===== src/rtl/bcd_countdown70.sv =====
// -----------------------------------------------------------------------------
// bcd_countdown70
//   Two-digit BCD countdown timer (units 0..UNITS_MAX, tens 0..TENS_MAX).
//   The count is loaded with a clamped start value and decremented once per
//   qualified tick while running. When it reaches 00 the timer expires and
//   pulses done. With AUTO_RELOAD set, expiry instead reloads the last
//   loaded value and the timer keeps running.
//   The units-to-tens borrow is an ordinary same-clock condition inside the
//   next-state logic. No derived clock is used.
//
// Ports
//   clk         rising-edge clock
//   rst         synchronous reset, active-high, highest priority
//   load        capture load_units / load_tens (clamped), go to IDLE
//   load_units  units load value (BCD, clamped to UNITS_MAX)
//   load_tens   tens load value (clamped to TENS_MAX)
//   start       begin counting from IDLE, or resume from PAUSE
//   pause       suspend counting; wins over start
//   tick        decrement qualifier while running
//   Q1          units digit
//   Q2          tens digit
//   busy        registered, high while the state is RUN
//   done        registered one-cycle pulse, high exactly when expiry shows
// -----------------------------------------------------------------------------
module bcd_countdown70 #(
  parameter int UNITS_MAX   = 9,
  parameter int TENS_MAX    = 6,
  parameter int AUTO_RELOAD = 0
) (
  input  logic       clk,
  input  logic       rst,
  input  logic       load,
  input  logic [3:0] load_units,
  input  logic [2:0] load_tens,
  input  logic       start,
  input  logic       pause,
  input  logic       tick,
  output logic [3:0] Q1,
  output logic [2:0] Q2,
  output logic       busy,
  output logic       done
);

  typedef enum logic [1:0] {
    S_IDLE    = 2'd0,
    S_RUN     = 2'd1,
    S_PAUSE   = 2'd2,
    S_EXPIRED = 2'd3
  } state_t;

  state_t     state_q, state_d;
  logic [3:0] q1_q, q1_d;
  logic [2:0] q2_q, q2_d;
  logic [3:0] rl1_q, rl1_d;
  logic [2:0] rl2_q, rl2_d;
  logic       busy_q, busy_d;
  logic       done_q, done_d;

  logic       at_zero;
  logic       last_tick;
  logic       reload_nz;
  logic [3:0] units_clamped;
  logic [2:0] tens_clamped;

  function automatic logic [3:0] clamp_units(input logic [3:0] v);
    return (v > 4'(UNITS_MAX)) ? 4'(UNITS_MAX) : v;
  endfunction

  function automatic logic [2:0] clamp_tens(input logic [2:0] v);
    return (v > 3'(TENS_MAX)) ? 3'(TENS_MAX) : v;
  endfunction

  assign units_clamped = clamp_units(load_units);
  assign tens_clamped  = clamp_tens(load_tens);

  assign at_zero   = (q1_q == 4'd0) && (q2_q == 3'd0);
  // Count is 01: the tick taken now is the expiring one.
  assign last_tick = (q1_q == 4'd1) && (q2_q == 3'd0);
  // A reload value of 00 would re-expire forever, so treat it as no reload.
  assign reload_nz = (rl1_q != 4'd0) || (rl2_q != 3'd0);

  always_comb begin
    state_d = state_q;
    q1_d    = q1_q;
    q2_d    = q2_q;
    rl1_d   = rl1_q;
    rl2_d   = rl2_q;
    done_d  = 1'b0;

    if (load) begin
      q1_d    = units_clamped;
      q2_d    = tens_clamped;
      rl1_d   = units_clamped;
      rl2_d   = tens_clamped;
      state_d = S_IDLE;
    end else begin
      unique case (state_q)
        S_IDLE: begin
          if (!pause && start && !at_zero) state_d = S_RUN;
        end
        S_RUN: begin
          if (pause) begin
            state_d = S_PAUSE;
          end else if (tick && !at_zero) begin
            if (last_tick) begin
              done_d = 1'b1;
              if ((AUTO_RELOAD != 0) && reload_nz) begin
                q1_d = rl1_q;
                q2_d = rl2_q;
              end else begin
                q1_d    = 4'd0;
                q2_d    = 3'd0;
                state_d = S_EXPIRED;
              end
            end else if (q1_q != 4'd0) begin
              q1_d = q1_q - 4'd1;
            end else begin
              // Borrow from tens: units wrap to their maximum.
              q1_d = 4'(UNITS_MAX);
              q2_d = q2_q - 3'd1;
            end
          end
        end
        S_PAUSE: begin
          if (!pause && start) state_d = S_RUN;
        end
        S_EXPIRED: begin
          state_d = S_EXPIRED;
        end
        default: state_d = S_IDLE;
      endcase
    end

    busy_d = (state_d == S_RUN);
  end

  always_ff @(posedge clk) begin
    if (rst) begin
      state_q <= S_IDLE;
      q1_q    <= 4'd0;
      q2_q    <= 3'd0;
      rl1_q   <= 4'd0;
      rl2_q   <= 3'd0;
      busy_q  <= 1'b0;
      done_q  <= 1'b0;
    end else begin
      state_q <= state_d;
      q1_q    <= q1_d;
      q2_q    <= q2_d;
      rl1_q   <= rl1_d;
      rl2_q   <= rl2_d;
      busy_q  <= busy_d;
      done_q  <= done_d;
    end
  end

  assign Q1   = q1_q;
  assign Q2   = q2_q;
  assign busy = busy_q;
  assign done = done_q;

endmodule


===== config.mk =====
export PLATFORM = ihp-sg13g2
export DESIGN_NAME = bcd_countdown70
export DESIGN_NICKNAME = d
export VERILOG_FILES = /design/src/rtl/bcd_countdown70.sv
export SDC_FILE = /design/constraint.sdc
export NUM_CORES = 1
export LEC_CHECK = 0
export BUFFER_PORTS_ARGS = -buffer_cell sg13g2_buf_2
export CORE_AREA = 20 20 83 86
export CTS_BUF_LIST = sg13g2_buf_8
export CTS_CLUSTER_SIZE = 4
export DETAILED_ROUTE_END_ITERATION = 8
export DIE_AREA = 0 0 103 106
export GPL_TIMING_DRIVEN = 0
export HOLD_SLACK_MARGIN = 0.12
export PLACE_DENSITY_LB_ADDON = 0.05
export SLEW_MARGIN = 20
export SYNTH_ARGS = -nofsm -noshare
export SYNTH_HDL_FRONTEND = slang
export SYNTH_SLANG_ARGS = --single-unit
export TNS_END_PERCENT = 20

===== constraint.sdc =====
create_clock -name clk -period 1.6 [get_ports clk]
set_input_delay 0.16 -clock clk [delete_from_list [all_inputs] [get_ports clk]]
set_output_delay 0.16 -clock clk [all_outputs]
set_load 0.03 [all_outputs]

Word-level counts from Yosys, hierarchy flattened
Index checks and enable logic that the tools add are counted.
{ "word_totals": {"reg_bits": 11, "inputBits": 13, "out_inout_bits": 9, "wordCells": 56} }
{ "classes": {"n_addsub": 2, "order_cmp": 2, "n_eq_ne": 7, "muxes": 22, "bitwise_logic": 2, "n_reduce_logical": 16} }
{ "ops": {"columns": ["operator", "n"], "rows": [
  ["two-way mux 4 bit", 7],
  ["two-way mux 3 bit", 7],
  ["two-way mux 2 bit", 6],
  ["one-hot mux 2 bit (4 select lines)", 1],
  ["logical AND 1 bit", 5],
  ["OR reduction 5 bit", 1],
  ["== test 2 x 1 -> 1 bit, second input constant", 2],
  ["== test 2 bit, second input constant", 2],
  ["== test 4 x 1 -> 1 bit, second input constant", 1],
  ["> comparator 4 bit, second input constant", 1],
  ["logical NOT 4 bit", 1],
  ["AND reduction 4 bit", 1],
  ["nonzero test 2 bit", 2],
  ["nonzero test 4 bit", 1],
  ["subtractor 4 x 1 -> 4 bit, second input constant", 1],
  ["> comparator 3 bit, second input constant", 1],
  ["logical NOT 3 bit", 1],
  ["inequality test 3 bit, second input constant", 1],
  ["AND reduction 3 bit", 1],
  ["subtractor 3 x 1 -> 3 bit, second input constant", 1],
  ["logical NOT 1 bit", 2],
  ["logical NOT 2 bit", 1],
  ["inequality test 2 bit, second input constant", 1],
  ["NOT 1 bit", 2],
  ["two-way mux 1 bit", 1]
]} }

Longest topological paths before layout
Gate-level depths: netlist of the first run.
{ "logic_depth": {"ltp_word": 9, "ltp_mapped": 6, "mapped_depth_nobuf": 5} }

Least setup slack after synthesis of the first run
Ideal clock, no wire load.
{ "synth_path": {"path_kind": "register to register", "start": "register q1_q[3], in the netlist Q1[3]", "end": "register state_q[1]", "setup_time_ns": 0.122, "arrival_time_ns": 0.922, "required_ns": 1.478, "setup_slack_ns": 0.556, "stages_incl_launch_ff": 6, "n_path_buf": 0, "period_less_slack_ns": 1.044, "path_cell_list": "dfrbpq_1 -> nor4_2 -> and3_2 -> a21oi_2 -> o21ai_1 -> nor2b_1"} }
{ "synth_between": {"elab_chain_len": 8, "word_cells_on_any_way": 13, "cone_classes": "eq/ne: 1; mux: 6; reduce/logical: 6"} }
{ "synth_rtl": {"columns": ["element", "line_no", "source"], "rows": [
  ["start, declared", "52", "logic [3:0] q1_q, q1_d;"],
  ["start signal, assigned", "148", "q1_q <= q1_d;"],
  ["logical NOT 4 bit", "76", "assign at_zero = (q1_q == 4'd0) && (q2_q == 3'd0);"],
  ["logical AND 1 bit", "76", null],
  ["logical NOT 1 bit", "99, 104", null],
  ["logical AND 1 bit", "104", "end else if (tick && !at_zero) begin"],
  ["two-way mux 2 bit", "104", null],
  ["two-way mux 2 bit", "102", "if (pause) begin"],
  ["one-hot mux 2 bit (4 select lines) (*)", "97", "unique case (state_q)"],
  ["two-way mux 2 bit (*)", "90", "if (load) begin"],
  ["end signal, assigned", "147", "state_q <= state_d;"],
  ["end, declared", "51", "state_t state_q, state_d;"]
]} }
Every way passes the cells marked *; elsewhere a longest branch is shown, timed or not.
A chain may end at the register's enable or synchronous reset.

Final worst setup path of the first run
{ "layout_path": {"start": "register state_q[1]", "end": "register q1_q[3], in the netlist Q1[3]"} }
{ "layout_between": {"elab_chain_len": 3} }
{ "layout_rtl": {"columns": ["element", "line_no"], "rows": [
  ["== test 2 x 1 -> 1 bit", "97"],
  ["nonzero test 2 bit (no source line)", null],
  ["AND reduction 3 bit (no source line)", null]
]} }
No other way between the ends.

==> results.yml, run 1 <==
critical_path:
  required_ps: 1600
  crit_type: "reg -> reg"
  r2r_setup_slack_ps: 470
  reg2regPathDepth: 5
  start_kind: "flop"
  crit_path_end_kind: "flop"
  crit_fanout: 5
  crit_arrival_ps: 1130
  r2r_end: "Q1[3]"
  timing.rr.start: "state_q[1]"
routing:
  routed_wl_um: 2585
  drt-vias-per-instance: 5.570
  num_vias: 674
  wirelength_metal2_um: 1382
  metal3_length_um: 1181
  route.metal4.wl_um: 21
  drc: 0
  drt_iter0_drc: 41
  dr.pass1.iters: 4
  wire_per_inst_um: 21.36
  final_antenna_net_count: 0
final_layout:
  area.growth.synth_to_final_pct: 27.54
  multi_input_area_um2: 698.5
  nets: 135
  regArea_um2: 538.9
  final_common_cell: "buf_2"
  fillers: 248
  drive_gt1_frac: 0.2562
  layout_common_cells: "buf_2, dfrbpq_1, tiehi"
  antennaDiodeCount: 0
placed_design:
  gp_congestion: 0.4979
  dpl.hpwl_um: 2118
  port_buffers: 21
power:
  power_density_mw_per_mm2: 434.2
  p_total_mw: 0.7114
  ir_drop_mv: 2.582
  p_leak_nw: 137.9
logic_synthesis:
  synth_cells: 84
  synthDistinctLibCells: 28
  yosys.area.top_type: "dfrbpq_1"
  synth_top_flop_cell: "dfrbpq_1"
  ys_warn_count: 1
  synth_top_area_frac: 0.4195
  yosysSeqAreaShare: 0.4195
  synth_area_mm2: 0.001285
  syn_area_per_cell_um2: 15.29
  ys_seq_elements: 11
  yosys-top-cells-area: "dfrbpq_1, nor3_1, mux2_1, o21ai_1, nor2_1"
clock_tree:
  cts_made_buffers: 3
  cts_tree: "built"
  htree_levels: 1
  clk_path_buf_depth: 2
  clock_latency_ps: 130
  cts.repair.resized: 0
  clk_pin_slew_ps: 30
  cts_sinks: 11
  hold_buffers: 0
  cts_root_buf: "buf_8"
  cts_setup_buffers: 0
timing:
  worst_slew_pin_slew_ps: 192.4
  slew_viol_final: 0
  finClkSkew_ps: 3.640
  slew-limit-headroom: 0.9233
  holdWs_ps: 220.5
  final.setup.tns_ps: 0
  rsz0062_at_grt: "no"
  setup_viol: 0
  finalHoldViolCount: 0
  period_minus_slack_ps: 1129
  final.period_utilization: 0.7057
  max_freq_mhz: 885.7
  drv_fanout: 0
min_path:
  hold_path_end: "Q1[2]"
  hp-start: "load_units[2]"
  hold_class: "in -> reg"
  min_path_cells: 3
die:
  initial_core_util: 0.3404
  pin_count: 22
  dieArea_mm2: 0.01092
  row_count: 16
  tap-cell-count: 0
  die_y_um: 106
  core_area_mm2: 0.003774
  die_w_um: 103
global_route:
  antenna_found_initial: 0
  grt_util_all_layers: 0.03574
  grt_overflow: 0
  grt_max_degree: 9
  grt_pass1_wl_um: 4226
  grt_pass1_vias: 722
outcome:
  status: "completed"
run:
  maxCapViolations: 0
layer usage:
layer / global-route usage / vias up / part of all wire
Metal2: 0.09057 / 290 / 0.53
Metal4: 0 / 0 / 0.0081
Metal1: - / 376 / -
Metal5: 0 / - / 0
Metal3: 0.05727 / 8 / 0.46
Yosys cell counts, types with 2 or more instances:
library cell	count
a21oi_1	5
a21oi_2	2
a221oi_1	2
and2_1	3
buf_4	2
dfrbpq_1	11
inv_1	2
mux2_1	3
nand2_1	3
nand2b_1	2
nand3_1	3
nand3b_1	2
nor2_1	7
nor2b_1	5
nor3_1	10
nor4_1	2
o21ai_1	6
or2_1	4
power breakdown:
| group | switching, mW | internal (mW) |
|---|---|---|
| combinational | 0.0539 | 0.0464 |
| sequential | 0.0114 | 0.387 |
| clock | 0.0723 | 0.140 |
how the worst max path moves through the flow:
stage	cells past startpoint	end	slack (ps)	startpoint
CTS	5	Q1[3]	430	state_q[1]
global placement	6	Q1[3]	430	pause
detailed placement	6	Q1[3]	400	pause
floorplan	5	state_q[1]	560	Q1[3]
finish	5	Q1[3]	470	state_q[1]
global route	5	Q1[3]	380	state_q[1]
logic make-up (layout without fill, tap and decap cells):
family	Yosys count	after routing	share of synthesized area
simple gates	47	47	0.3489
other cells	1	11	0.005650
compound gates	17	17	0.1412
mux	3	3	0.04237
flops	11	11	0.4195
buf+inv	4	31	0.03107
xor+xnor	1	1	0.01130
critical path, stage by stage, from the launching register on:
cell      delay [ps]
dfrbpq_1         190
nor2_2            80
nand3_1          190
nor4_1           240
mux2_1           200
nor3_1            90
per-stage QoR:
stage	cell area (µm²)	setup slack, ps	std cells	util
2_1_floorplan	1357	556.3	94	-
3_3_place_gp	1548	426.5	115	0.4101
3_5_place_dp	1562	401.2	117	0.4139
4_1_cts	1638	433.9	121	0.4341
5_1_grt	1638	383.0	121	0.4341
6_report	1638	470.9	121	0.4341
registers in the layout, summed over array words and instances (netlist names):
| name | cells |
|---|---|
| Q1 | 4 |
| state_q | 2 |
| Q2 | 3 |
| done | 1 |
| busy | 1 |
cell type report:
| class | instances | share of cell area |
|---|---|---|
| plain buffers | 2 | 0.01772 |
| tie cells | 11 | 0.04873 |
| inverters | 2 | 0.006645 |
| repair buffers | 23 | 0.1251 |
| clock buffers | 3 | 0.04319 |
| multi-input cells | 68 | 0.4264 |
| flip-flops and latches | 11 | 0.3289 |
| clock inverters | 1 | 0.003322 |
No activity file was read; power rests on OpenSTA's default activity.
==> inputs of run 2 (changes only) <==
--- a/config.mk
+++ b/config.mk
@@ -5,6 +5,7 @@
 export SDC_FILE = /design/constraint.sdc
 export NUM_CORES = 1
 export LEC_CHECK = 0
+export ABC_AREA = 1
 export BUFFER_PORTS_ARGS = -buffer_cell sg13g2_buf_2
 export CORE_AREA = 20 20 83 86
 export CTS_BUF_LIST = sg13g2_buf_8
==> constraint.sdc (replaced) <==
create_clock -name clk -period 1.2 [get_ports clk]
set_input_delay 0.12 -clock clk [delete_from_list [all_inputs] [get_ports clk]]
set_output_delay 0.12 -clock clk [all_outputs]
set_load 0.03 [all_outputs]
==> results.yml, run 2 <==
outcome:
  status: "completed"
placed_design:
  dpl.hpwl_um: 2024
  place_ws_ps: 208.4
  gp_congestion: 0.4941
  port_buffers: 20
timing:
  finalHoldViolCount: 0
  max_freq_mhz: 1007
  slew_viol_final: 0
  finClkSkew_ps: 2.059
  worst_slew_pin_slew_ps: 174.9
  rsz0062_at_grt: "no"
  setup_viol: 0
  final.setup.tns_ps: 0
  slew-limit-headroom: 0.9302
  drv_fanout: 0
  period_minus_slack_ps: 993.2
  final.period_utilization: 0.8276
  setup_ws_ps: 206.8
critical_path:
  crit_path_cell_trace: "nor2_2 > nand2_2 > nor2b_2 > nand2_2 > nand2_2 > nand2_2 > nand2_2 > nand2_1 > nand2_1 > nor2b_1"
  crit_path_end_kind: "flop"
  slowest_stage: "dfrbpq_1"
  start_kind: "flop"
  reg2regPathDepth: 10
  crit_type: "reg -> reg"
  cp_slowest_stage_delay_ps: 220
  crit_top_cell: "nand2_2"
  crit_arrival_ps: 1000
  required_ps: 1210
  crit_fanout: 8
min_path:
  hold_class: "in -> reg"
  min_path_cells: 3
final_layout:
  largest_reg_flops: 4
  fillers: 255
  antennaDiodeCount: 0
  regArea_um2: 538.9
  drive_gt1_frac: 0.3333
  nets: 158
  final_common_cell: "nand2_1"
  multi_input_area_um2: 727.6
  layout_common_cells: "nand2_1, buf_2, dfrbpq_1, tiehi, inv_1"
  area.growth.synth_to_final_pct: 24.42
logic_synthesis:
  synth_cells: 109
  yosysSeqAreaShare: 0.3798
  ys_seq_elements: 11
  yosys-top-cells-area: "dfrbpq_1, nand2_1, nand2_2, o21ai_1, a21oi_1"
  synthTopCellsByCount: "nand2_1, dfrbpq_1, inv_1"
  synth_top_flop_cell: "dfrbpq_1"
  syn_area_per_cell_um2: 13.02
  yosys.area.top_type: "dfrbpq_1"
  synth_area_mm2: 0.001419
  ys_warn_count: 1
  synth_top_area_frac: 0.3798
  synthDistinctLibCells: 22
  synth.most_common_cell: "nand2_1"
die:
  die_y_um: 106
  die_w_um: 103
  tap-cell-count: 0
  row_count: 16
  core_area_mm2: 0.003774
  initial_core_util: 0.3760
  dieArea_mm2: 0.01092
  pin_count: 22
global_route:
  grt_util_all_layers: 0.03487
  grt_max_degree: 9
  grt_overflow: 0
  antenna_found_initial: 0
  grt_pass1_wl_um: 4147
  grt_pass1_vias: 737
clock_tree:
  cts_tree: "built"
  cts_setup_buffers: 0
  cts_sinks: 11
  cts_root_buf: "buf_8"
  clock_latency_ps: 130
  htree_levels: 1
  clk_pin_slew_ps: 30
  cts_made_buffers: 3
  clk_path_buf_depth: 2
routing:
  wire_per_inst_um: 17.15
  drt-vias-per-instance: 4.882
  routed_wl_um: 2469
  drt_iter0_drc: 28
  drc: 0
  num_vias: 703
  dr.pass1.iters: 2
  final_antenna_net_count: 0
run:
  maxCapViolations: 0
power:
  power_density_mw_per_mm2: 575.8
  p_leak_nw: 129.6
  ir_drop_mv: 3.282
run 2: cell types whose count changed after synthesis, moves of 4 or more:
cell	before	now
nand2_1	3	24
nor3_1	10	2
nand2_2	0	8
inv_1	2	9
or2_1	4	0
inv_2	0	6
run 2: critical path: cells and delay by family, from the launching register on:
family | cells | cell delay [ps]
simple gates | 10 | 660
flops | 1 | 220
run 2: what timing repair did:
action | 4_1_cts | 5_1_grt
hold buffers | 1 | 0
gates resized for setup | 0 | 0
endpoints found under the hold margin | 1 | 0
run 2: final timing paths:
| check | from | endpoint | slack, ps |
|---|---|---|---|
| max | Q1[1] | Q2[0] | 210 |
| min | tick | state_q[1] | 200 |
| max reg2reg | Q1[1] | Q2[0] | 210 |
| min reg2reg | Q1[2] | Q1[2] | 320 |
run 2: logic make-up (layout without fill, tap and decap cells):
family | Yosys count | in the layout | synth area share
simple gates | 60 | 60 | 0.3760
xor+xnor | 3 | 3 | 0.03069
flops | 11 | 11 | 0.3798
compound gates | 16 | 16 | 0.1061
other cells | 1 | 11 | 0.005115
buf+inv | 18 | 43 | 0.1023
run 2: layout make-up:
class                      instances  share of cell area
clock buffer                       3             0.04008
tie                               11             0.04522
inverter                          17             0.06886
timing repair buffer              21              0.1120
multi-input combinational         79              0.4121
buffer                             1             0.01336
sequential                        11              0.3052
clock inverter                     1            0.003083
run 2: report_power, final:
| group | switching [mW] | internal (mW) | total [mW] |
|---|---|---|---|
| Sequential | 0.0178 | 0.525 | 0.543 |
| Clock | 0.0945 | 0.187 | 0.281 |
| Combinational | 0.110 | 0.0822 | 0.192 |
| Total | 0.222 | 0.794 | 1.02 |
run 2: metal layers:
layer / vias up / GRT usage / wire (µm)
Metal1: 413 / - / -
Metal5: - / 0 / 0
Metal4: 0 / 0 / 35
Metal3: 4 / 0.05365 / 1098
Metal2: 286 / 0.09149 / 1334
run 2: metrics by stage:
stage	total power, mW	util	instance area [µm²]	hold slack [ps]	instances
final	1.017	0.4678	1765	204.3	144
after global routing	1.065	0.4678	1765	215.3	144
after detailed placement	0.7393	0.4433	1673	245.7	139
after global placement	0.7392	0.4433	1673	242.9	139
after floorplan	0.6881	-	1491	175.9	119
after CTS	1.030	0.4678	1765	195.8	144
==> inputs of run 3 (changes only) <==
==> constraint.sdc (replaced) <==
create_clock -name clk -period 0.8 [get_ports clk]
set_input_delay 0.08 -clock clk [delete_from_list [all_inputs] [get_ports clk]]
set_output_delay 0.08 -clock clk [all_outputs]
set_load 0.03 [all_outputs]
==> results.yml, run 3 (synthesis results as in run 2) <==
final_layout:
  area.growth.synth_to_final_pct: 29.41
  nets: 165
  fillers: 252
  drive_gt1_frac: 0.3775
  final_common_cell: "nand2_1"
  regArea_um2: 551.6
  layout_common_cells: "nand2_1, buf_2, tiehi"
  antennaDiodeCount: 0
  largest_reg_flops: 4
  design_area_mm2: 0.001836
  multi_input_area_um2: 734.8
timing:
  period_minus_slack_ps: 928.4
  finalHoldViolCount: 0
  setup_viol: 10
  final.period_utilization: 1.161
  setup_ws_ps: -128.4
  rsz0062_at_grt: "yes"
  slew-limit-headroom: 0.9286
  slew_viol_final: 0
  worst_slew_pin_slew_ps: 179.1
  drv_fanout: 0
  holdWs_ps: 164.1
  finClkSkew_ps: 1.813
  max_freq_mhz: 1077
  final.setup.tns_ps: -1084
die:
  initial_core_util: 0.3760
  pin_count: 22
  row_count: 16
  core_area_mm2: 0.003774
  die_w_um: 103
  dieArea_mm2: 0.01092
  die_y_um: 106
  tap-cell-count: 0
critical_path:
  crit_arrival_ps: 940
  crit_fanout: 8
  required_ps: 810
  crit_path_end_kind: "flop"
  crit_type: "reg -> reg"
  start_kind: "flop"
global_route:
  grt_pass1_vias: 789
  grt_pass1_wl_um: 4507
  grt_max_degree: 9
  antenna_found_initial: 0
  grt_util_all_layers: 0.03747
  grt_overflow: 0
clock_tree:
  cts_made_buffers: 3
  cts_tree: "built"
  cts_root_buf: "buf_8"
  clock_latency_ps: 130
  htree_levels: 1
  clk_path_buf_depth: 2
  clk_pin_slew_ps: 30
  cts_sinks: 11
routing:
  drt-vias-per-instance: 4.907
  dr.pass1.iters: 2
  drc: 0
  routed_wl_um: 2606
  wire_per_inst_um: 17.26
  drt_iter0_drc: 20
  final_antenna_net_count: 0
  num_vias: 741
run:
  maxCapViolations: 0
power:
  p_leak_nw: 126.8
  ir_drop_mv: 4.427
  power_density_mw_per_mm2: 847.2
placed_design:
  place_ws_ps: -162.4
  dpl.hpwl_um: 2077
  gp_congestion: 0.5072
  port_buffers: 20
  postPlaceCellArea_mm2: 0.001686
outcome:
  status: "finished with violations"
  failed_checks: "negative setup slack"
min_path:
  hold_class: "in -> reg"
[run 3: cell count changes in the layout (fill, tap and decap cells not counted), sizes merged]
cell and delta:
buf +7
[run 3: timing repair]
action | in CTS | in global routing
hold endpoints to repair | 1 | 0
setup buffers | 6 | 1
pin swaps | 7 | 5
gates resized for setup | 1 | 1
hold buffers | 1 | 0
endpoints found under the setup margin | 10 | 10
[run 3: worst paths after layout]
kind	startpoint	to	slack (ps)	cells past startpoint
setup / recovery	Q1[1]	Q2[2]	-130	10
hold / removal	tick	state_q[1]	160	3
setup reg to reg	Q1[1]	Q2[2]	-130	10
hold reg to reg	Q1[2]	Q1[2]	320	2
[run 3: per-layer routing]
metal   share of wire  wire length (µm)  GRT usage  up-vias
Metal4          0.017                44          0        0
Metal2           0.53              1383    0.09563      306
Metal1              -                 -          -      427
Metal3           0.45              1179    0.05958        8
Metal5              0                 0          0        -
[run 3: worst max-delay path, stage by stage (launching register included)]
cell and delay (ps):
dfrbpq_2 190, nor2_2 80, nand2_2 60, nor2b_2 60, nand2_2 50, nand2_2 40, nand2_2 120, nand2_2 80
nand2_1 50, nand2_1 40, nor2b_1 30
[run 3: layout make-up]
cell class                 instances  area share
clock buffer                       3     0.03854
timing repair buffer              28      0.1354
buffer                             1     0.01285
tie                               11     0.04348
inverter                          17     0.06621
multi-input combinational         79      0.4002
sequential                        11      0.3004
clock inverter                     1    0.002964
[run 3: metrics by stage]
| step | total power [mW] | instances | util |
|---|---|---|---|
| 3_5_place_dp | 1.120 | 139 | 0.4466 |
| 3_3_place_gp | 1.118 | 139 | 0.4466 |
| 2_1_floorplan | 1.041 | 119 | - |
| 5_1_grt | 1.637 | 151 | 0.4865 |
| 6_report | 1.556 | 151 | 0.4865 |
| 4_1_cts | 1.570 | 150 | 0.4837 |
[run 3: report_power, final]
| group | switching, mW | internal, mW |
|---|---|---|
| clock network | 0.141 | 0.280 |
| logic | 0.176 | 0.136 |
| registers | 0.0256 | 0.797 |
